===== src/rtl/pwr_seq_pkg.sv =====
// Shared types, default timing constants and small helpers for the power sequencer.
package pwr_seq_pkg;

  // Encoding is visible on seq_state, so values are fixed explicitly.
  typedef enum logic [2:0] {
    StOff      = 3'd0,
    StRamp     = 3'd1,
    StSettle   = 3'd2,
    StPorWait  = 3'd3,
    StOn       = 3'd4,
    StShutdown = 3'd5,
    StFault    = 3'd6
  } seq_state_e;

  localparam int unsigned MaxRails       = 16;
  localparam int unsigned DefNRails      = 4;
  localparam int unsigned DefClkHz       = 50_000_000;
  localparam int unsigned DefSeqDlyMs    = 6;
  localparam int unsigned DefPgTimeoutMs = 50;
  localparam int unsigned DefPorDlyMs    = 100;
  localparam int unsigned DefOffDlyMs    = 2;

  // Largest of the four delays; sizes the shared ms counter.
  function automatic int unsigned max_delay(input int unsigned a, input int unsigned b,
                                            input int unsigned c, input int unsigned d);
    int unsigned m;
    m = a;
    if (b > m) m = b;
    if (c > m) m = c;
    if (d > m) m = d;
    return m;
  endfunction

  // Clear the highest set bit of v (no change when v is zero).
  function automatic logic [MaxRails-1:0] clr_highest(input logic [MaxRails-1:0] v);
    logic [MaxRails-1:0] r;
    logic                found;
    r     = v;
    found = 1'b0;
    for (int i = MaxRails - 1; i >= 0; i--) begin
      if (v[i] && !found) begin
        r[i]  = 1'b0;
        found = 1'b1;
      end
    end
    return r;
  endfunction

  // Index of the lowest set bit of v (zero when v is zero).
  function automatic logic [3:0] lowest_set(input logic [MaxRails-1:0] v);
    logic [3:0] r;
    r = 4'd0;
    for (int i = MaxRails - 1; i >= 0; i--) begin
      if (v[i]) r = 4'(i);
    end
    return r;
  endfunction

endpackage


===== src/rtl/pwr_seq_ms_tick.sv =====
// Free-running prescaler producing a one-cycle tick every CLK_HZ/1000 clocks.
module pwr_seq_ms_tick
  import pwr_seq_pkg::*;
#(
  parameter int unsigned CLK_HZ = DefClkHz
) (
  input  logic clk,
  input  logic rst,
  output logic tick
);

  localparam int unsigned Div  = CLK_HZ / 1000;
  localparam int unsigned CntW = (Div > 1) ? $clog2(Div) : 1;
  localparam logic [CntW-1:0] CntLast = CntW'(Div - 1);

  logic [CntW-1:0] cnt_q, cnt_d;

  // Wrap at Div-1 so the tick period is exactly Div clocks.
  always_comb begin
    cnt_d = (cnt_q == CntLast) ? '0 : cnt_q + CntW'(1);
  end

  // Prescaler register.
  always_ff @(posedge clk or posedge rst) begin
    if (rst) begin
      cnt_q <= '0;
    end else begin
      cnt_q <= cnt_d;
    end
  end

  assign tick = (cnt_q == CntLast);

endmodule


===== src/rtl/pwr_seq_ctrl.sv =====
// Multi-rail power sequencer: enables rails in order, waits for power-good and settle
// time on each, releases CPU reset, and powers down in reverse order on request or fault.
module pwr_seq_ctrl
  import pwr_seq_pkg::*;
#(
  parameter int unsigned N_RAILS       = DefNRails,
  parameter int unsigned CLK_HZ        = DefClkHz,
  parameter int unsigned SEQ_DLY_MS    = DefSeqDlyMs,
  parameter int unsigned PG_TIMEOUT_MS = DefPgTimeoutMs,
  parameter int unsigned POR_DLY_MS    = DefPorDlyMs,
  parameter int unsigned OFF_DLY_MS    = DefOffDlyMs
) (
  input  logic               clk,
  input  logic               rst,
  input  logic               seq_req,
  input  logic [N_RAILS-1:0] pgood,
  input  logic               fault_clr,
  output logic [N_RAILS-1:0] rail_en,
  output logic               por_n,
  output logic               fault,
  output logic [3:0]         fault_rail,
  output logic [2:0]         seq_state
);

  localparam int unsigned MaxDly = max_delay(SEQ_DLY_MS, PG_TIMEOUT_MS, POR_DLY_MS, OFF_DLY_MS);
  localparam int unsigned MsW    = $clog2(MaxDly + 1);

  // A D ms delay completes on the tick that would bring the count to D.
  localparam logic [MsW-1:0] SeqLast  = MsW'(SEQ_DLY_MS - 1);
  localparam logic [MsW-1:0] PgToLast = MsW'(PG_TIMEOUT_MS - 1);
  localparam logic [MsW-1:0] PorLast  = MsW'(POR_DLY_MS - 1);
  localparam logic [MsW-1:0] OffLast  = MsW'(OFF_DLY_MS - 1);
  localparam logic [3:0]     LastIdx  = 4'(N_RAILS - 1);

  if ((N_RAILS < 1) || (N_RAILS > MaxRails)) begin : gen_bad_rails
    $error("pwr_seq_ctrl: N_RAILS must be in 1..16");
  end
  if ((SEQ_DLY_MS < 1) || (PG_TIMEOUT_MS < 1) || (POR_DLY_MS < 1) || (OFF_DLY_MS < 1))
  begin : gen_bad_delay
    $error("pwr_seq_ctrl: all delays must be at least 1 ms");
  end
  if (CLK_HZ < 1000) begin : gen_bad_clk
    $error("pwr_seq_ctrl: CLK_HZ must be at least 1000");
  end

  seq_state_e         state_q, state_d;
  logic [N_RAILS-1:0] pg_meta_q, pg_sync_q;
  logic [N_RAILS-1:0] rail_en_q, rail_en_d;
  logic [3:0]         idx_q, idx_d;
  logic [MsW-1:0]     ms_cnt_q, ms_cnt_d;
  logic               por_n_q, por_n_d;
  logic               fault_q, fault_d;
  logic [3:0]         fault_rail_q, fault_rail_d;

  logic               tick;
  logic [N_RAILS-1:0] pg_bad;
  logic [N_RAILS-1:0] rail_en_dn;
  logic [N_RAILS-1:0] next_bit;
  logic [3:0]         bad_idx;
  logic               pg_cur;
  logic               pg_lost;
  logic               ramp_timeout;
  logic               seq_dly_done;
  logic               pg_timeout;
  logic               por_dly_done;
  logic               off_dly_done;

  pwr_seq_ms_tick #(
    .CLK_HZ (CLK_HZ)
  ) u_ms_tick (
    .clk  (clk),
    .rst  (rst),
    .tick (tick)
  );

  // Two-flop synchronizer for the asynchronous power-good inputs.
  always_ff @(posedge clk or posedge rst) begin
    if (rst) begin
      pg_meta_q <= '0;
      pg_sync_q <= '0;
    end else begin
      pg_meta_q <= pgood;
      pg_sync_q <= pg_meta_q;
    end
  end

  // Rail currently ramping, enabled rails that lost power-good, and the next shutdown step.
  assign pg_cur     = |(pg_sync_q & (N_RAILS'(1) << idx_q));
  assign pg_bad     = rail_en_q & ~pg_sync_q;
  assign pg_lost    = |pg_bad;
  assign bad_idx    = lowest_set(MaxRails'(pg_bad));
  assign rail_en_dn = N_RAILS'(clr_highest(MaxRails'(rail_en_q)));
  assign next_bit   = N_RAILS'(1) << (idx_q + 4'd1);

  assign seq_dly_done = tick && (ms_cnt_q == SeqLast);
  assign pg_timeout   = tick && (ms_cnt_q == PgToLast);
  assign por_dly_done = tick && (ms_cnt_q == PorLast);
  assign off_dly_done = tick && (ms_cnt_q == OffLast);
  // Power-good arriving on the timeout tick wins over the timeout.
  assign ramp_timeout = pg_timeout && !pg_cur;

  // State register.
  always_ff @(posedge clk or posedge rst) begin
    if (rst) begin
      state_q <= StOff;
    end else begin
      state_q <= state_d;
    end
  end

  // Next-state logic; fault detection outranks a dropped request.
  always_comb begin
    state_d = state_q;
    case (state_q)
      StOff: begin
        if (seq_req && !fault_q) state_d = StRamp;
      end
      StRamp: begin
        if (ramp_timeout || !seq_req) begin
          state_d = StShutdown;
        end else if (pg_cur) begin
          state_d = StSettle;
        end
      end
      StSettle: begin
        if (pg_lost || !seq_req) begin
          state_d = StShutdown;
        end else if (seq_dly_done) begin
          state_d = (idx_q == LastIdx) ? StPorWait : StRamp;
        end
      end
      StPorWait: begin
        if (pg_lost || !seq_req) begin
          state_d = StShutdown;
        end else if (por_dly_done) begin
          state_d = StOn;
        end
      end
      StOn: begin
        if (pg_lost || !seq_req) state_d = StShutdown;
      end
      StShutdown: begin
        // Leave as soon as the last enabled rail is switched off.
        if ((rail_en_q == '0) || (off_dly_done && (rail_en_dn == '0))) begin
          state_d = fault_q ? StFault : StOff;
        end
      end
      StFault: begin
        if (fault_clr && !seq_req) state_d = StOff;
      end
      default: state_d = StOff;
    endcase
  end

  // Output/datapath next values: rail enables, index, fault latch, ms counter and por_n.
  always_comb begin
    rail_en_d    = rail_en_q;
    idx_d        = idx_q;
    fault_d      = fault_q;
    fault_rail_d = fault_rail_q;
    por_n_d      = (state_d == StOn);
    ms_cnt_d     = ms_cnt_q;
    if (tick && (ms_cnt_q != '1)) ms_cnt_d = ms_cnt_q + MsW'(1);

    case (state_q)
      StOff: begin
        rail_en_d = '0;
        if (state_d == StRamp) begin
          idx_d     = '0;
          rail_en_d = N_RAILS'(1);
        end
      end
      StRamp: begin
        if (ramp_timeout) begin
          fault_d      = 1'b1;
          fault_rail_d = idx_q;
        end
      end
      StSettle: begin
        if (pg_lost) begin
          fault_d      = 1'b1;
          fault_rail_d = bad_idx;
        end else if (state_d == StRamp) begin
          idx_d     = idx_q + 4'd1;
          rail_en_d = rail_en_q | next_bit;
        end
      end
      StPorWait, StOn: begin
        if (pg_lost) begin
          fault_d      = 1'b1;
          fault_rail_d = bad_idx;
        end
      end
      StShutdown: begin
        // Each disable restarts the spacing delay.
        if (off_dly_done) begin
          rail_en_d = rail_en_dn;
          ms_cnt_d  = '0;
        end
      end
      StFault: begin
        rail_en_d = '0;
        if (state_d == StOff) begin
          fault_d      = 1'b0;
          fault_rail_d = '0;
        end
      end
      default: rail_en_d = '0;
    endcase

    // Every state entry restarts timing; entering shutdown drops the top rail at once.
    if (state_d != state_q) begin
      ms_cnt_d = '0;
      if (state_d == StShutdown) rail_en_d = rail_en_dn;
    end
  end

  // Datapath registers; asynchronous reset drops every rail immediately.
  always_ff @(posedge clk or posedge rst) begin
    if (rst) begin
      rail_en_q    <= '0;
      idx_q        <= '0;
      fault_q      <= 1'b0;
      fault_rail_q <= '0;
      por_n_q      <= 1'b0;
      ms_cnt_q     <= '0;
    end else begin
      rail_en_q    <= rail_en_d;
      idx_q        <= idx_d;
      fault_q      <= fault_d;
      fault_rail_q <= fault_rail_d;
      por_n_q      <= por_n_d;
      ms_cnt_q     <= ms_cnt_d;
    end
  end

  assign rail_en    = rail_en_q;
  assign por_n      = por_n_q;
  assign fault      = fault_q;
  assign fault_rail = fault_rail_q;
  assign seq_state  = state_q;

endmodule


===== config.mk =====
export PLATFORM = asap7
export DESIGN_NAME = pwr_seq_ctrl
export DESIGN_NICKNAME = d
export VERILOG_FILES = /design/src/rtl/pwr_seq_pkg.sv /design/src/rtl/pwr_seq_ms_tick.sv /design/src/rtl/pwr_seq_ctrl.sv
export SDC_FILE = /design/constraint.sdc
export NUM_CORES = 1
export LEC_CHECK = 0
export ABC_AREA = 0
export CORE_AREA = 2 2 10.4 10.6
export CORNER = TC
export CTS_CLUSTER_SIZE = 30
export DETAILED_ROUTE_END_ITERATION = 6
export DIE_AREA = 0 0 12.4 12.6
export DONT_BUFFER_PORTS = 1
export PLACE_DENSITY = 0.89
export SLEW_MARGIN = 15
export SYNTH_ARGS = -nofsm -noshare
export SYNTH_HDL_FRONTEND = slang
export SYNTH_SLANG_ARGS = --single-unit

===== constraint.sdc =====
# times in ps, capacitances in fF
create_clock -name clk -period 541 [get_ports clk]
set_clock_uncertainty 20 [all_clocks]
set_input_delay 54.1 -clock clk [delete_from_list [all_inputs] [get_ports clk]]
set_output_delay 54.1 -clock clk [all_outputs]
set_load 1 [all_outputs]

==> results.yml, run 1 <==
floorplanning:
  floorplan.initialDensity_pct: 60.9
  num_rows: 31
  fp.dieArea_um2: 156
  io_pins: 21
  die_w_um: 12.4
  die_y_um: 12.6
  core_um2: 69.6
power:
  power_uw: 362
  ir_worst_vdd_mv: 2.41
  cellPowerDensity_mw_per_mm2: 7620
  leakagePower_nw: 32.4
setup_path:
  critPathMostFrequentCell: "OR4x1"
  critical_path_class: "flip-flop to flip-flop"
  worst_setup_path_start_kind: "flip-flop"
  critPathCaptureType: "flip-flop"
  crit_chain: "OR4x1, OR4x1, OR3x1, OA21x2, AOI221x1, AND5x2, AND4x1, AO21x2"
  crit_path_max_incr_delay_ps: 85
  cp.required_ps: 562
  arrival_ps: 503
  crit_path_max_fanout: 10
  slowest_stage: "DFFASRHQNx1"
synthesis:
  syn_area_um2: 42.4
  ys_ff_latch: 48
  syn_inst: 301
  synth_warnings: 1
  ys_types: 36
  yosysSeqAreaShare_pct: 42.9
  avgSynthCellArea_um2: 0.141
detailed_routing:
  wl_m4_um: 96
  drtIter0Drc: 146
  drt_pre_antenna_iters: 4
  avgRoutedWirePerCell_um: 1.84
  m3_length_um: 398
  drt-total-wl_um: 781
  vias: 3035
  drc: 0
  m2Wirelength_um: 264
  antenna_left: 0
  viasPerCell: 7.16
timing:
  post-route-period-util_pct: 89.1
  finalHoldViolations: 15
  hold_slack_ps: -2.41
  relSlewSlack_pct: 34.2
  setup_violations: 0
  slew_viol_final: 0
  min_period_ps: 482
  fmax_mhz: 2070
  tightestPinTransition_ps: 211
  rsz0062_at_grt: "no"
  fin_tns_setup_ps: 0
global_route:
  grt_max_degree: 49
  gr-total-overflow: 0
  grt_pass1_wl_um: 1280
  grt_use_total_pct: 6.11
  grt_pass1_vias: 2667
clock_tree:
  clock_path_buffers: 2
  cts_buffers: 5
  cts.sink_count: 48
  holdBufCountCts: 13
  insertion_delay_ps: 58
  cts_tree: "done"
  htree_levels: 2
  cts.clk_slew.worst_paths_ps: 40
  cts_resized: 0
  cts_root_buffer: "BUFx2"
  cts_setup_buffers: 0
worst_hold_path:
  hold_path.class: "input pin to asynchronous set/reset pin"
status:
  violations: "negative hold slack"
  outcome: "finished with violations"
final_layout:
  drive_gt1_share_pct: 23.5
  multi_input_area_um2: 21.5
  final_cell_mix: "DFFASRHQNx1 (48), TIEHIx1 (48), INVx1 (42)"
  syn_to_final_growth_pct: 12.2
  diodes: 0
  nets: 369
  design_area_um2: 47.6
  nFillCells: 352
  ff_latch_area_um2: 18.2
placement:
  dp_hpwl_um: 606
  place_area_um2: 45.5
  portBuffers: 0
  place_congestion: 0.594
flow_run:
  max_cap_violations: 0
synthesized netlist by cell type:
library cell	count	area share (%)
AND2x2	8	1.7
AND2x4	1	0.34
AND3x1	18	3.7
AND4x1	7	1.7
AND4x2	3	0.83
AND5x1	1	0.28
AND5x2	1	0.69
AO21x1	17	3.5
AO21x2	4	0.96
AO221x1	3	1.0
AO22x1	1	0.31
AOI211x1	3	1.2
AOI21x1	5	1.4
AOI221x1	1	0.48
AOI22x1	3	1.0
BUFx2	9	1.5
BUFx6f	1	0.34
DFFASRHQNx1	48	43
INVx1	43	4.4
NAND2x1	15	3.1
NOR2x1	14	2.9
NOR2x2	1	0.34
NOR3x1	2	0.76
OA211x2	8	2.2
OA21x2	10	2.4
OAI21x1	14	3.9
OAI22x1	3	1.0
OR2x2	10	2.1
OR3x1	13	2.7
OR4x1	11	2.6
OR4x2	1	0.28
OR5x1	7	1.9
TIEHIx1	1	0.10
XNOR2x1	1	0.41
XNOR2x2	9	3.4
XOR2x2	4	1.5
power by group:
part | switching (mW) | total (mW) | internal, mW
clock network | 0.0321 | 0.0631 | 0.0310
logic | 0.105 | 0.183 | 0.0777
registers | 0.0225 | 0.117 | 0.0940
metrics by stage:
stage,util [%],cells,setup slack (ps),hold slack (ps)
floorplan,-,348,105,23.7
global placement,65.3,400,82.2,23.8
detailed placement,65.3,400,73.1,23.8
CTS,68.0,421,63.0,1.43
global route,68.3,424,43.1,0.314
finish,68.3,424,58.9,-2.41
routing by layer:
metal  GRT usage, %  share of wire [%]
M7                0                  0
M5             1.81                2.9
M4             1.85                 12
M3             12.0                 51
M2             14.2                 34
M6                0                  0
worst paths after layout:
kind | from | endpoint | slack [ps] | cells past startpoint
setup / recovery | u_ms_tick.cnt_q[0] | idx_q[2] | 59 | 8
hold / removal | rst | fault | -2 | 1
setup reg to reg | u_ms_tick.cnt_q[0] | idx_q[2] | 59 | 8
hold reg to reg | pg_meta_q[3] | pg_sync_q[3] | 25 | 1
max in group asynchronous | rst | pg_sync_q[0] | 454 | 1
min in group clk | seq_req | seq_state[1] | 4 | 3
registers in the layout, summed over array words and instances (netlist names):
name / flops
fault: 1
fault_rail: 4
idx_q: 4
ms_cnt_q: 7
pg_meta_q: 4
pg_sync_q: 4
por_n: 1
rail_en: 4
seq_state: 3
u_ms_tick.cnt_q: 16
final cells by class:
type / instances / share of cell area [%]
clock buffer: 8 / 1.99
inverter: 43 / 3.98
multi-input combinational: 199 / 45.1
sequential: 48 / 38.2
tap: 62 / 3.80
tie: 48 / 4.41
timing repair buffer: 16 / 2.45
critical path: cells and delay by family (launching register included):
kind            cells  cell delay [ps]
compound gates      3               86
simple gates        5              273
flops               1               85
logic make-up after synthesis:
kind of cell,count (synthesis),synth area share [%]
AND/OR/NAND/NOR,113,25.9
AO/OA/AOI/OAI,72,19.4
buffers and inverters,53,6.33
flip-flops,48,42.9
XOR/XNOR,14,5.33
other,1,0.103
Power figures use the tool's default switching activity.
==> inputs of run 2 (changes only) <==
clock period = 505 ps   (was 541 ps; I/O delays follow)
==> results.yml, run 2 (synthesis gave the netlist of run 1 again) <==
status:
  outcome: "finished with violations"
  violations: "negative hold slack"
placement:
  place_area_um2: 45.6
  portBuffers: 0
  place_congestion: 0.593
  dp_hpwl_um: 614
detailed_routing:
  drc: 0
  m2Wirelength_um: 277
  avgRoutedWirePerCell_um: 1.89
  viasPerCell: 7.19
  drt_pre_antenna_iters: 4
  drt-total-wl_um: 804
  wl_m4_um: 98
  antenna_left: 0
  drtIter0Drc: 107
  m3_length_um: 412
  vias: 3062
timing:
  slew_viol_final: 0
  min_period_ps: 465
  setup_violations: 0
  post-route-period-util_pct: 92.1
  tightestPinTransition_ps: 215
  fmax_mhz: 2150
  fin_tns_setup_ps: 0
  finalHoldViolations: 8
  relSlewSlack_pct: 32.8
  hold_slack_ps: -2.18
  rsz0062_at_grt: "no"
setup_path:
  cp.required_ps: 525
  slowest_stage: "DFFASRHQNx1"
  critical_path_class: "flip-flop to flip-flop"
  crit_chain: "OR4x1, OR4x1, OR3x1, OA21x2, AOI221x1, AND5x2, AND4x1, AO21x2"
  crit_path_max_fanout: 10
  arrival_ps: 485
  crit_family: "simple AND/OR/NAND/NOR gates"
  crit_buf_inv: 0
  crit_path_max_incr_delay_ps: 84
  critPathMostFrequentCell: "OR4x1"
  critPathCaptureType: "flip-flop"
  worst_setup_path_start_kind: "flip-flop"
clock_tree:
  cts_resized: 0
  cts.sink_count: 48
  cts_setup_buffers: 0
  cts_buffers: 5
  insertion_delay_ps: 55
  cts_tree: "done"
  cts.clk_slew.worst_paths_ps: 41
  holdBufCountCts: 13
  clock_path_buffers: 2
  htree_levels: 2
  cts_root_buffer: "BUFx2"
floorplanning:
  num_rows: 31
  io_pins: 21
  die_w_um: 12.4
  floorplan.initialDensity_pct: 60.9
  fp.dieArea_um2: 156
  core_um2: 69.6
  die_y_um: 12.6
final_layout:
  design_area_um2: 47.6
  top_regs: "u_ms_tick.cnt_q: 16 flops, ms_cnt_q: 7 flops"
  nets: 372
  ff_latch_area_um2: 18.2
  final_cell_mix: "DFFASRHQNx1 (48), TIEHIx1 (48), INVx1 (42)"
  nFillCells: 357
  syn_to_final_growth_pct: 12.3
  largest_reg_flops: 16
  multi_input_area_um2: 21.5
  diodes: 0
  post-route-util_pct: 68.4
  top_register: "u_ms_tick.cnt_q"
  drive_gt1_share_pct: 23.9
power:
  power_uw: 380
  leakagePower_nw: 32.5
  ir_worst_vdd_mv: 2.90
  cellPowerDensity_mw_per_mm2: 7980
flow_run:
  max_cap_violations: 0
global_route:
  grt_pass1_vias: 2677
  grt_use_total_pct: 6.10
  grt_max_degree: 49
  grt_pass1_wl_um: 1280
  gr-total-overflow: 0
worst_hold_path:
  hold_path.class: "input pin to asynchronous set/reset pin"
run 2: cell types whose count changed in the layout (fill, tap and decap cells not counted):
cell / previous run / this run
BUFx3: 0 / 2
BUFx2: 21 / 22
BUFx8: 1 / 2
BUFx10: 2 / 0
run 2: stage by stage:
stage | std cells | worst slack, ps
3_5_place_dp | 402 | 57.7
6_report | 426 | 39.8
2_1_floorplan | 348 | 69.3
3_3_place_gp | 402 | 64.2
4_1_cts | 422 | 47.1
5_1_grt | 426 | 34.4
run 2: path summary, 6_finish.rpt:
kind	from	to	slack (ps)	depth (start not counted)
worst max-delay path	u_ms_tick.cnt_q[0]	idx_q[2]	40	8
min in group clk	seq_req	seq_state[1]	6	3
max in group asynchronous	rst	ms_cnt_q[2]	420	1
worst min-delay path	rst	fault	-2	1
worst max register to register	u_ms_tick.cnt_q[0]	idx_q[2]	40	8
worst min register to register	pg_meta_q[3]	pg_sync_q[3]	26	1
run 2: power by group:
| part | internal (mW) | switching, mW |
|---|---|---|
| Combinational | 0.0841 | 0.117 |
| Clock | 0.0234 | 0.0329 |
| Sequential | 0.101 | 0.0220 |
run 2: final cells by class:
cell class	instances	share of cell area, %
Inverter	43	3.98
Timing Repair Buffer	19	2.97
Tie cell	48	4.41
Clock buffer	7	1.50
Sequential cell	48	38.2
Tap cell	62	3.80
Multi-Input combinational cell	199	45.1
run 2: worst register-to-register path, stage delays in order (launching register included):
cell         delay, ps
DFFASRHQNx1         84
OR4x1               47
OR4x1               51
OR3x1               61
OA21x2              39
AOI221x1            32
AND5x2              60
AND4x1              38
AO21x2              18
run 2: metal layers:
metal,GRT usage (%),share of wire [%],vias up
M7,0,0,-
M6,0,0,0
M5,1.30,2.0,0
M4,1.57,12,20
M3,12.6,51,257
M2,14.1,34,1659
M1,-,-,1126
